<file path="config.mk">
export PLATFORM = asap7
export DESIGN_NAME = tape_decoder
export DESIGN_NICKNAME = d
export VERILOG_FILES = /design/src/rtl/tape_pkg.sv /design/src/rtl/tape_pulse_meter.sv /design/src/rtl/tape_decoder.sv
export SDC_FILE = /design/constraint.sdc
export NUM_CORES = 1
export LEC_CHECK = 0
export BUFFER_PORTS_ARGS = -buffer_cell BUFx2_ASAP7_75t_R
export CAP_MARGIN = 20
export CORE_MARGIN = 1
export CORE_UTILIZATION = 62
export CORNER = TC
export DETAILED_ROUTE_END_ITERATION = 8
export PLACE_DENSITY = 0.82
export SLEW_MARGIN = 20
export SYNTH_ARGS = -nofsm -noshare
export SYNTH_HDL_FRONTEND = slang
export SYNTH_SLANG_ARGS = --single-unit
export TNS_END_PERCENT = 20
</file>
<file path="constraint.sdc">
# times in ps, capacitances in fF
create_clock -name clk14 -period 470 [get_ports clk14]
set_clock_uncertainty 15 [all_clocks]
set_input_delay 94 -clock clk14 [delete_from_list [all_inputs] [get_ports clk14]]
set_output_delay 94 -clock clk14 [all_outputs]
set_load 2 [all_outputs]
</file>
<file path="src/rtl/tape_pkg.sv">
// Shared state encoding and default timing constants for the tape receive path.
// Timing constants are in T-states unless noted otherwise.
package tape_pkg;

  typedef enum logic [1:0] {
    ST_IDLE,
    ST_PILOT,
    ST_SYNC2,
    ST_DATA
  } tape_state_t;

  localparam int TAPE_CLK_DIV     = 4;
  localparam int TAPE_GLITCH      = 8;
  localparam int TAPE_PILOT_LO    = 1800;
  localparam int TAPE_PILOT_HI    = 2600;
  localparam int TAPE_PILOT_COUNT = 256;
  localparam int TAPE_SYNC_MAX    = 1000;
  localparam int TAPE_BIT_THRESH  = 2560;
  localparam int TAPE_BIT_MAX     = 4500;
  localparam int TAPE_TIMEOUT     = 14000;

  localparam int WIDTH_BITS = 14;
  localparam logic [WIDTH_BITS-1:0] WIDTH_SAT = '1;

  // Bits needed to hold the values 0..n-1, never less than one.
  function automatic int bits_for(input int n);
    return (n < 2) ? 1 : $clog2(n);
  endfunction

endpackage

</file>
<file path="src/rtl/tape_pulse_meter.sv">
// Synchronises and de-glitches tape_in, then measures the width of each
// half-pulse in T-states and flags a single timeout per silent stretch.
module tape_pulse_meter import tape_pkg::*; #(
  parameter int CLK_DIV = TAPE_CLK_DIV,
  parameter int GLITCH  = TAPE_GLITCH,
  parameter int TIMEOUT = TAPE_TIMEOUT
) (
  input  logic                  clk14,
  input  logic                  rst_n,
  input  logic                  tape_in,
  output logic                  pulse,
  output logic [WIDTH_BITS-1:0] width,
  output logic                  tmo
);

  localparam int SYNC_STAGES = 2;
  localparam int PW = bits_for(CLK_DIV);
  localparam int GW = bits_for(GLITCH);
  localparam logic [PW-1:0] PRESC_LAST  = PW'(CLK_DIV - 1);
  localparam logic [GW-1:0] GLITCH_LAST = GW'(GLITCH - 1);
  localparam logic [WIDTH_BITS-1:0] TMO_W = WIDTH_BITS'(TIMEOUT);

  logic [SYNC_STAGES-1:0] sync_reg;
  logic                   level_reg;
  logic [GW-1:0]          glitch_cnt_reg;
  logic [PW-1:0]          presc_reg;
  logic [WIDTH_BITS-1:0]  count_reg;
  logic [WIDTH_BITS-1:0]  width_reg;
  logic                   armed_reg;
  logic                   pulse_reg;
  logic                   tmo_reg;

  logic synced;
  logic edge_det;
  logic tick;

  assign synced   = sync_reg[SYNC_STAGES-1];
  // A new level is accepted only once it has been stable for GLITCH cycles.
  assign edge_det = (synced != level_reg) && (glitch_cnt_reg == GLITCH_LAST);
  assign tick     = (presc_reg == PRESC_LAST);

  always_ff @(posedge clk14) begin
    if (!rst_n) begin
      sync_reg       <= '0;
      level_reg      <= 1'b0;
      glitch_cnt_reg <= '0;
      presc_reg      <= '0;
      count_reg      <= '0;
      width_reg      <= '0;
      armed_reg      <= 1'b1;
      pulse_reg      <= 1'b0;
      tmo_reg        <= 1'b0;
    end else begin
      sync_reg  <= {sync_reg[SYNC_STAGES-2:0], tape_in};
      presc_reg <= tick ? '0 : presc_reg + PW'(1);

      if (synced == level_reg) begin
        glitch_cnt_reg <= '0;
      end else if (edge_det) begin
        level_reg      <= synced;
        glitch_cnt_reg <= '0;
      end else begin
        glitch_cnt_reg <= glitch_cnt_reg + GW'(1);
      end

      pulse_reg <= edge_det;
      tmo_reg   <= 1'b0;
      if (edge_det) begin
        width_reg <= count_reg;
        count_reg <= '0;
        armed_reg <= 1'b1;
      end else begin
        if (tick && (count_reg != WIDTH_SAT)) begin
          count_reg <= count_reg + WIDTH_BITS'(1);
        end
        // The counter sits at TIMEOUT for several cycles; fire only once.
        if (armed_reg && (count_reg == TMO_W)) begin
          tmo_reg   <= 1'b1;
          armed_reg <= 1'b0;
        end
      end
    end
  end

  assign pulse = pulse_reg;
  assign width = width_reg;
  assign tmo   = tmo_reg;

endmodule

</file>
<file path="src/rtl/tape_decoder.sv">
// Tape receive decoder: recognises pilot/sync framing, turns bit pairs into
// MSB-first bytes and hands them out through a valid/ready register.
module tape_decoder import tape_pkg::*; #(
  parameter int CLK_DIV     = TAPE_CLK_DIV,
  parameter int GLITCH      = TAPE_GLITCH,
  parameter int PILOT_LO    = TAPE_PILOT_LO,
  parameter int PILOT_HI    = TAPE_PILOT_HI,
  parameter int PILOT_COUNT = TAPE_PILOT_COUNT,
  parameter int SYNC_MAX    = TAPE_SYNC_MAX,
  parameter int BIT_THRESH  = TAPE_BIT_THRESH,
  parameter int BIT_MAX     = TAPE_BIT_MAX,
  parameter int TIMEOUT     = TAPE_TIMEOUT
) (
  input  logic       clk14,
  input  logic       rst_n,
  input  logic       en,
  input  logic       tape_in,
  output logic [7:0] byte_data,
  output logic       byte_valid,
  input  logic       byte_ready,
  output logic       byte_first,
  output logic       block_active,
  output logic       block_end,
  output logic       block_ok,
  output logic       err,
  output logic       overrun
);

  localparam int PCW      = bits_for(PILOT_COUNT + 1);
  localparam int SUM_BITS = WIDTH_BITS + 1;
  localparam logic [WIDTH_BITS-1:0] PILOT_LO_W = WIDTH_BITS'(PILOT_LO);
  localparam logic [WIDTH_BITS-1:0] PILOT_HI_W = WIDTH_BITS'(PILOT_HI);
  localparam logic [WIDTH_BITS-1:0] SYNC_MAX_W = WIDTH_BITS'(SYNC_MAX);
  localparam logic [SUM_BITS-1:0]   THRESH_S   = SUM_BITS'(BIT_THRESH);
  localparam logic [SUM_BITS-1:0]   MAX_S      = SUM_BITS'(BIT_MAX);
  localparam logic [PCW-1:0]        PILOT_C    = PCW'(PILOT_COUNT);

  logic                  pulse;
  logic                  tmo;
  logic [WIDTH_BITS-1:0] width;

  tape_pulse_meter #(
    .CLK_DIV (CLK_DIV),
    .GLITCH  (GLITCH),
    .TIMEOUT (TIMEOUT)
  ) u_meter (
    .clk14   (clk14),
    .rst_n   (rst_n),
    .tape_in (tape_in),
    .pulse   (pulse),
    .width   (width),
    .tmo     (tmo)
  );

  tape_state_t           state_reg, state_next;
  logic [PCW-1:0]        pilot_cnt_reg, pilot_cnt_next;
  logic                  phase_reg, phase_next;
  logic [WIDTH_BITS-1:0] first_half_reg, first_half_next;
  logic [2:0]            bit_cnt_reg, bit_cnt_next;
  logic [7:0]            shift_reg, shift_next;
  logic [7:0]            csum_reg, csum_next;
  logic                  first_pend_reg, first_pend_next;
  logic [7:0]            data_reg, data_next;
  logic                  first_reg, first_next;
  logic                  valid_reg, valid_next;
  logic                  end_reg, end_next;
  logic                  ok_reg, ok_next;
  logic                  err_reg, err_next;
  logic                  overrun_reg, overrun_next;

  logic                in_pilot;
  logic                is_sync;
  logic                bit_val;
  logic                byte_done;
  logic [SUM_BITS-1:0] pair_sum;
  logic [7:0]          byte_new;

  assign in_pilot = (width >= PILOT_LO_W) && (width <= PILOT_HI_W);
  assign is_sync  = (width < SYNC_MAX_W);
  assign pair_sum = {1'b0, first_half_reg} + {1'b0, width};
  assign bit_val  = (pair_sum > THRESH_S);
  assign byte_new = {shift_reg[6:0], bit_val};

  always_comb begin
    state_next      = state_reg;
    pilot_cnt_next  = pilot_cnt_reg;
    phase_next      = phase_reg;
    first_half_next = first_half_reg;
    bit_cnt_next    = bit_cnt_reg;
    shift_next      = shift_reg;
    csum_next       = csum_reg;
    first_pend_next = first_pend_reg;
    data_next       = data_reg;
    first_next      = first_reg;
    valid_next      = valid_reg;
    overrun_next    = overrun_reg;
    end_next        = 1'b0;
    ok_next         = 1'b0;
    err_next        = 1'b0;
    byte_done       = 1'b0;

    if (valid_reg && byte_ready) begin
      valid_next = 1'b0;
    end

    if (!en) begin
      state_next = ST_IDLE;
    end else begin
      case (state_reg)
        ST_IDLE: begin
          if (pulse && in_pilot) begin
            state_next     = ST_PILOT;
            pilot_cnt_next = PCW'(1);
          end
        end
        ST_PILOT: begin
          if (tmo) begin
            state_next = ST_IDLE;
          end else if (pulse) begin
            if (in_pilot) begin
              if (pilot_cnt_reg != PILOT_C) pilot_cnt_next = pilot_cnt_reg + PCW'(1);
            end else if (is_sync && (pilot_cnt_reg >= PILOT_C)) begin
              state_next = ST_SYNC2;
            end else begin
              state_next = ST_IDLE;
            end
          end
        end
        ST_SYNC2: begin
          if (tmo) begin
            state_next = ST_IDLE;
          end else if (pulse) begin
            if (is_sync) begin
              state_next      = ST_DATA;
              bit_cnt_next    = '0;
              phase_next      = 1'b0;
              csum_next       = '0;
              overrun_next    = 1'b0;
              first_pend_next = 1'b1;
            end else begin
              state_next = ST_IDLE;
            end
          end
        end
        ST_DATA: begin
          if (tmo) begin
            end_next   = 1'b1;
            ok_next    = (csum_reg == 8'h00) && !overrun_reg && (bit_cnt_reg == 3'd0);
            state_next = ST_IDLE;
          end else if (pulse) begin
            if (!phase_reg) begin
              first_half_next = width;
              phase_next      = 1'b1;
            end else begin
              phase_next = 1'b0;
              if (pair_sum > MAX_S) begin
                err_next   = 1'b1;
                end_next   = 1'b1;
                state_next = ST_IDLE;
              end else begin
                shift_next = byte_new;
                if (bit_cnt_reg == 3'd7) begin
                  byte_done       = 1'b1;
                  bit_cnt_next    = '0;
                  csum_next       = csum_reg ^ byte_new;
                  first_pend_next = 1'b0;
                end else begin
                  bit_cnt_next = bit_cnt_reg + 3'd1;
                end
              end
            end
          end
        end
        default: state_next = ST_IDLE;
      endcase
    end

    // A byte finishing while the previous one is still held is lost.
    if (byte_done) begin
      if (valid_reg && !byte_ready) begin
        overrun_next = 1'b1;
      end else begin
        data_next  = byte_new;
        first_next = first_pend_reg;
        valid_next = 1'b1;
      end
    end
  end

  always_ff @(posedge clk14) begin
    if (!rst_n) begin
      state_reg      <= ST_IDLE;
      pilot_cnt_reg  <= '0;
      phase_reg      <= 1'b0;
      first_half_reg <= '0;
      bit_cnt_reg    <= '0;
      shift_reg      <= '0;
      csum_reg       <= '0;
      first_pend_reg <= 1'b0;
      data_reg       <= '0;
      first_reg      <= 1'b0;
      valid_reg      <= 1'b0;
      end_reg        <= 1'b0;
      ok_reg         <= 1'b0;
      err_reg        <= 1'b0;
      overrun_reg    <= 1'b0;
    end else begin
      state_reg      <= state_next;
      pilot_cnt_reg  <= pilot_cnt_next;
      phase_reg      <= phase_next;
      first_half_reg <= first_half_next;
      bit_cnt_reg    <= bit_cnt_next;
      shift_reg      <= shift_next;
      csum_reg       <= csum_next;
      first_pend_reg <= first_pend_next;
      data_reg       <= data_next;
      first_reg      <= first_next;
      valid_reg      <= valid_next;
      end_reg        <= end_next;
      ok_reg         <= ok_next;
      err_reg        <= err_next;
      overrun_reg    <= overrun_next;
    end
  end

  assign byte_data    = data_reg;
  assign byte_first   = first_reg;
  assign byte_valid   = valid_reg;
  assign block_active = (state_reg == ST_DATA);
  assign block_end    = end_reg;
  assign block_ok     = ok_reg;
  assign err          = err_reg;
  assign overrun      = overrun_reg;

endmodule

</file>
==> results_dict.tcl, run 1 <==
set metrics [dict create \
    status "complete, no violations" \
    clk_latency_ps 68 \
    io_pins 20 \
    slew_headroom 0.612 \
    grt_setup_unrepaired "no" \
    post_cts_resize_count 0 \
    ys_ff_latch 98 \
    initial_core_util 0.639 \
    synthToLayoutAreaGrowth_pct 5.39 \
    final_area_um2 84.1 \
    p_int_uw 295 \
    tightestPinTransition_ps 124 \
    synth_cells 623 \
    cts_setup_buffers 0 \
    layout-drive-gt1-share 0.358 \
    drc 0 \
    cts_max_path_buffers 2 \
    grt_overflow 0 \
    power_density_mw_per_mm2 4650 \
    cts-root-buf "BUFx4" \
    final_common_cell "DFFHQNx1" \
    clk_pin_slew_ps 31 \
    place_congestion 0.551 \
    numCtsBuffers 9 \
    synthesis.area_um2 79.8 \
    wire_per_inst_um 1.78 \
    diodes 0 \
    drv_slew 0 \
    cts_sinks 98 \
    yosys_warnings 1 \
    hp-class "in2reg" \
    worstSetupEndpointType "flop" \
    pwr-share-comb 0.022 \
    layout_common_cells "98 x DFFHQNx1, 79 x INVx1, 55 x OA211x2, 48 x NAND2x1, 37 x AND3x1" \
    dr.pass1.iters 5 \
    coreArea_um2 125 \
    fin_cells 721 \
    max_clock_freq_ghz 2.22 \
    drt_iter0_drc 149 \
    cp.required_ps 510 \
    grt_first_pass_wirelength_mm 2.16 \
    finalCritPeriodShare 0.960 \
    sw_frac_of_total 0.246 \
    setup_violations 0 \
    power_frac_seq 0.629 \
    yosysSeqAreaShare 0.358 \
    p_clk_frac 0.348 \
    synthDistinctLibCells 38 \
    async_flop_share 0 \
    maxCapViolations 0 \
    layout.nets 639 \
    hold_viol_final 0 \
    synth.avg_cell_area_um2 0.128 \
    num_rows 41 \
    die_w_um 13.3 \
    dp_cells 705 \
    arrival_ps 491 \
    power.leakage_nw 87.0 \
    critPathKind "reg2reg" \
    fin_crit_ps 451 \
    dpl-instance-area_um2 82.1 \
    dieArea_um2 178 \
    synth_nets 628 \
    grt_util_all_layers 0.0893 \
    path_max_fanout 10 \
    vdd.ir_drop.worst_mv 4.95 \
    port_buffers 19 \
    cp-start-kind "flop" \
    grt_max_degree 50 \
    tns_ps 0 \
    grt_pass1_vias 5072 \
    p_switching_uw 96.3 \
    avgViaCountPerCell 7.49 \
    ant_nets 0 \
    dp_slack_ps 14.5 \
    h-tree-depth 3 \
    place_hpwl_um 948 \
    cts_tree "built" \
    synth_ff_type "DFFHQNx1" \
    vias 5399 \
    layout_setup_ws_ps 18.8 \
    die_h_um 13.3 \
    cts_hold_buf 0 \
    drt_wl_total_mm 1.29 \
]
## kinds of logic (layout without fill, tap and decap cells)
group           count (synthesis)  in the layout  synth area share
simple gates                  209            209             0.248
compound gates                154            154             0.223
buf+inv                       118            134            0.0849
flops                          98             98             0.358
xor+xnor                       35             35            0.0714
fa+ha+maj                       9              9            0.0148
## synthesized netlist by cell type, types with 2 or more instances
master	instances	area [µm²]
AND2x2	28	2.45
AND3x1	37	3.24
AND4x1	16	1.63
AND5x1	4	0.467
AO211x2	3	0.700
AO21x1	31	2.71
AO221x1	2	0.292
AO31x2	2	0.467
AO32x1	19	2.22
AOI21x1	5	0.583
BUFx2	30	2.19
BUFx4f	4	0.467
BUFx6f	4	0.583
DFFHQNx1	98	28.6
INVx1	79	3.46
MAJx2	9	1.18
NAND2x1	48	4.20
NAND3x1	8	1.28
NOR2x1	14	1.22
NOR3x1	4	0.642
OA211x2	55	6.42
OA21x2	19	1.94
OA22x2	3	0.437
OAI21x1	10	1.17
OR2x2	21	1.84
OR3x1	16	1.40
OR4x1	10	1.02
OR5x1	2	0.233
XNOR2x1	6	1.05
XNOR2x2	13	2.08
XOR2x2	16	2.57
## worst max-delay path, cell delays in order, from the launching register on
cell and delay [ps]:
DFFHQNx1 71, OA22x2 38, OR4x1 41, OA211x2 41
OA221x2 35, XNOR2x1 27, OR5x1 50, OR3x2 53
AOI21x1 32, AO32x1 34
## power by group through the flow
| stage | Combinational (mW) | Clock, mW | Sequential (mW) |
|---|---|---|---|
| after floorplan | 0.00766 | 0 | 0.257 |
| after global placement | 0.00852 | 0 | 0.257 |
| after detailed placement | 0.00863 | 0 | 0.258 |
| after CTS | 0.00866 | 0.137 | 0.247 |
| after global routing | 0.00915 | 0.143 | 0.246 |
| final | 0.00868 | 0.136 | 0.246 |
## final timing paths
kind         depth (start not counted)                  end  slack [ps]           startpoint
max reg2reg                          9          csum_reg[7]          19    first_half_reg[4]
min reg2reg                          1  u_meter.sync_reg[1]          34  u_meter.sync_reg[0]
max                                  9          csum_reg[7]          19    first_half_reg[4]
min                                  2  u_meter.sync_reg[0]          26              tape_in
## layout make-up
class | instances | area [µm²]
tap | 82 | 2.39
clock inverter | 6 | 0.991
clock buffer | 10 | 1.04
multi-input combinational | 407 | 44.5
fill | 618 | 40.8
inverter | 79 | 3.46
sequential | 98 | 28.6
timing repair buffer | 39 | 3.19
## metrics by stage
step,utilization,hold WS [ps],total power [mW]
after global routing,0.673,22.0,0.399
after floorplan,-,33.4,0.265
final,0.673,25.6,0.392
after global placement,0.657,34.2,0.266
after CTS,0.673,25.1,0.392
after detailed placement,0.657,34.6,0.266
## per-layer routing
| metal | vias up | wire (µm) | global-route usage | part of all wire |
|---|---|---|---|---|
| M6 | 0 | 0 | 0 | 0 |
| M2 | 2945 | 527 | 0.206 | 0.41 |
| M3 | 243 | 650 | 0.185 | 0.51 |
| M7 | - | 0 | 0 | 0 |
| M1 | 2177 | - | - | - |
| M5 | 0 | 25 | 0.0209 | 0.019 |
| M4 | 34 | 82 | 0.0228 | 0.064 |
Note: power is estimated with default switching activity, not from simulation.
==> run 2: changes to the inputs <==
--- a/config.mk
+++ b/config.mk
@@ -5,6 +5,7 @@
 export SDC_FILE = /design/constraint.sdc
 export NUM_CORES = 1
 export LEC_CHECK = 0
+export ABC_AREA = 1
 export BUFFER_PORTS_ARGS = -buffer_cell BUFx2_ASAP7_75t_R
 export CAP_MARGIN = 20
 export CORE_MARGIN = 1
==> run 2 against run 1 <==
Total power rose by 8.6%; setup slack better by 9.3 ps; critical path depth rose by 5; first-iteration DRC count shrank 62%; synthesized area is 2.8% higher; core utilization is 0.37 points lower; die area increased by 2.4%; clock power rose by 23%; hold slack improved by 0.52 ps; critical endpoint is now csum_reg[3]; highest routed layer unchanged.
==> results_dict.tcl, run 2 <==
set metrics [dict create \
    async_flop_share 0 \
    place_congestion 0.523 \
    layout-drive-gt1-share 0.227 \
    cts_hold_buf 0 \
    hold_viol_final 0 \
    status "complete, no violations" \
    synth_nets 664 \
    synthToLayoutAreaGrowth_pct 5.99 \
    arrival_ps 479 \
    grt_util_all_layers 0.0869 \
    vdd.ir_drop.worst_mv 1.63 \
    grt_first_pass_wirelength_mm 2.10 \
    cp-start-kind "flop" \
    drc 0 \
    power_frac_seq 0.580 \
    io_pins 20 \
    diodes 0 \
    sw_frac_of_total 0.213 \
    synthMostInstantiatedCell "INVx1" \
    port_buffers 19 \
    cts_setup_buffers 0 \
    fin_crit_ps 442 \
    dp_cells 750 \
    die_w_um 13.5 \
    yosys_warnings 1 \
    power_density_mw_per_mm2 4890 \
    dpl-instance-area_um2 84.8 \
    pwr-share-comb 0.028 \
    cts_max_path_buffers 2 \
    power.leakage_nw 82.4 \
    cts_tree "built" \
    yosys-top-cells-count "106 x INVx1, 98 x DFFHQNx1, 69 x NAND2x1" \
    synthDistinctLibCells 35 \
    layout.nets 682 \
    num_rows 42 \
    fin_cells 766 \
    drt_iter0_drc 57 \
    max_clock_freq_ghz 2.26 \
    die_h_um 13.5 \
    m4_usage 0.0238 \
    avgViaCountPerCell 6.73 \
    critPathKind "reg2reg" \
    final_area_um2 87.0 \
    wire_per_inst_um 1.57 \
    synth_top_area_frac 0.348 \
    top_usage_layer "M2" \
    fillCellCount 669 \
    synthesis.area_um2 82.0 \
    synth_cells 659 \
    p_switching_uw 90.7 \
    use_m2 0.201 \
    grt_setup_unrepaired "no" \
    setup_violations 0 \
    maxCapViolations 0 \
    layout_setup_ws_ps 28.0 \
    drv_slew 0 \
    grtUsagem3 0.173 \
    p_int_uw 334 \
    dr.pass1.iters 4 \
    p_clk_frac 0.392 \
    numCtsBuffers 9 \
    yosysTopAreaCell "DFFHQNx1" \
    tightestPinTransition_ps 149 \
    dp_slack_ps 29.8 \
    cts-root-buf "BUFx4" \
    grt_overflow 0 \
    synth.avg_cell_area_um2 0.124 \
    utilization 0.670 \
    place_hpwl_um 933 \
    synthTopCellsByArea "DFFHQNx1 35%, NAND2x1 7.4%, AOI21x1 7.3%" \
    coreArea_um2 130 \
    ys_ff_latch 98 \
    dieArea_um2 182 \
    tns_ps 0 \
    path_max_fanout 8 \
    layout_common_cells "105 x INVx1, 98 x DFFHQNx1, 69 x NAND2x1, 57 x NOR2x1, 51 x AOI21x1" \
    grt_pass1_vias 4951 \
    yosysSeqAreaShare 0.348 \
    drt_wl_total_mm 1.20 \
    clk_pin_slew_ps 29 \
    cts_sinks 98 \
    vias 5157 \
    worstSetupEndpointType "flop" \
    hp-class "in2reg" \
    final_common_cell "INVx1" \
    initial_core_util 0.632 \
    ant_nets 0 \
    clk_latency_ps 68 \
    grt_max_degree 31 \
    post_cts_resize_count 0 \
    synth_ff_type "DFFHQNx1" \
    slew_headroom 0.534 \
    h-tree-depth 3 \
    cp.required_ps 507 \
    finalCritPeriodShare 0.940 \
]
==> run 2: worst paths after layout <==
kind / end / from / cells after the start / slack (ps)
setup / recovery: csum_reg[3] / u_meter.width[3] / 14 / 28
hold reg to reg: u_meter.sync_reg[1] / u_meter.sync_reg[0] / 1 / 34
setup reg to reg: csum_reg[3] / u_meter.width[3] / 14 / 28
hold / removal: u_meter.sync_reg[0] / tape_in / 2 / 26
==> run 2: kinds of logic after synthesis <==
| logic type | after synthesis | share of synthesized area |
|---|---|---|
| buffers and inverters | 125 | 0.0775 |
| AOI/OAI and AO/OA | 171 | 0.235 |
| DFF | 98 | 0.348 |
| xor gates and xnor gates | 34 | 0.0670 |
| and+or+nand+nor | 231 | 0.272 |
==> run 2: power by group through the flow <==
stage | combinational, mW | sequential (mW) | clock [mW]
3_3_place_gp | 0.0116 | 0.258 | 0
5_1_grt | 0.0124 | 0.247 | 0.176
4_1_cts | 0.0119 | 0.247 | 0.169
2_1_floorplan | 0.0107 | 0.258 | 0
6_report | 0.0118 | 0.247 | 0.167
3_5_place_dp | 0.0118 | 0.258 | 0
==> run 2: stage by stage <==
step	hold WS, ps	power, mW
3_5_place_dp	34.6	0.270
4_1_cts	25.5	0.428
2_1_floorplan	33.9	0.268
6_report	26.1	0.425
3_3_place_gp	34.2	0.269
5_1_grt	22.5	0.435
==> run 2: critical path, cell delays in order (launching register included) <==
cell	delay, ps
DFFHQNx1	78
XOR2x1	41
NAND2x1	26
NOR2x1	16
OAI21x1	21
XNOR2x2	39
NOR2x1	17
AOI21x1	15
NAND2x1	18
AOI21x1	34
NAND2x2	36
NAND2x2	23
INVx4	20
NAND2x1	13
AOI21x1	13
==> run 2: layout make-up <==
| class | count | area (µm²) | area share |
|---|---|---|---|
| Sequential cell | 98 | 28.6 | 0.329 |
| Inverter | 107 | 4.74 | 0.0545 |
| Multi-Input combinational cell | 436 | 47.1 | 0.542 |
| Timing Repair Buffer | 25 | 1.91 | 0.0220 |
| Clock buffer | 15 | 2.07 | 0.0238 |
| Tap cell | 84 | 2.45 | 0.0282 |
| Clock inverter | 1 | 0.102 | 0.00117 |
==> run 2: routing by layer <==
metal | wire [µm] | share of wire | vias to the layer above
M1 | - | - | 2184
M5 | 22 | 0.018 | 0
M3 | 607 | 0.50 | 174
M4 | 84 | 0.070 | 19
M6 | 0 | 0 | 0
M7 | 0 | 0 | -
M2 | 488 | 0.41 | 2780
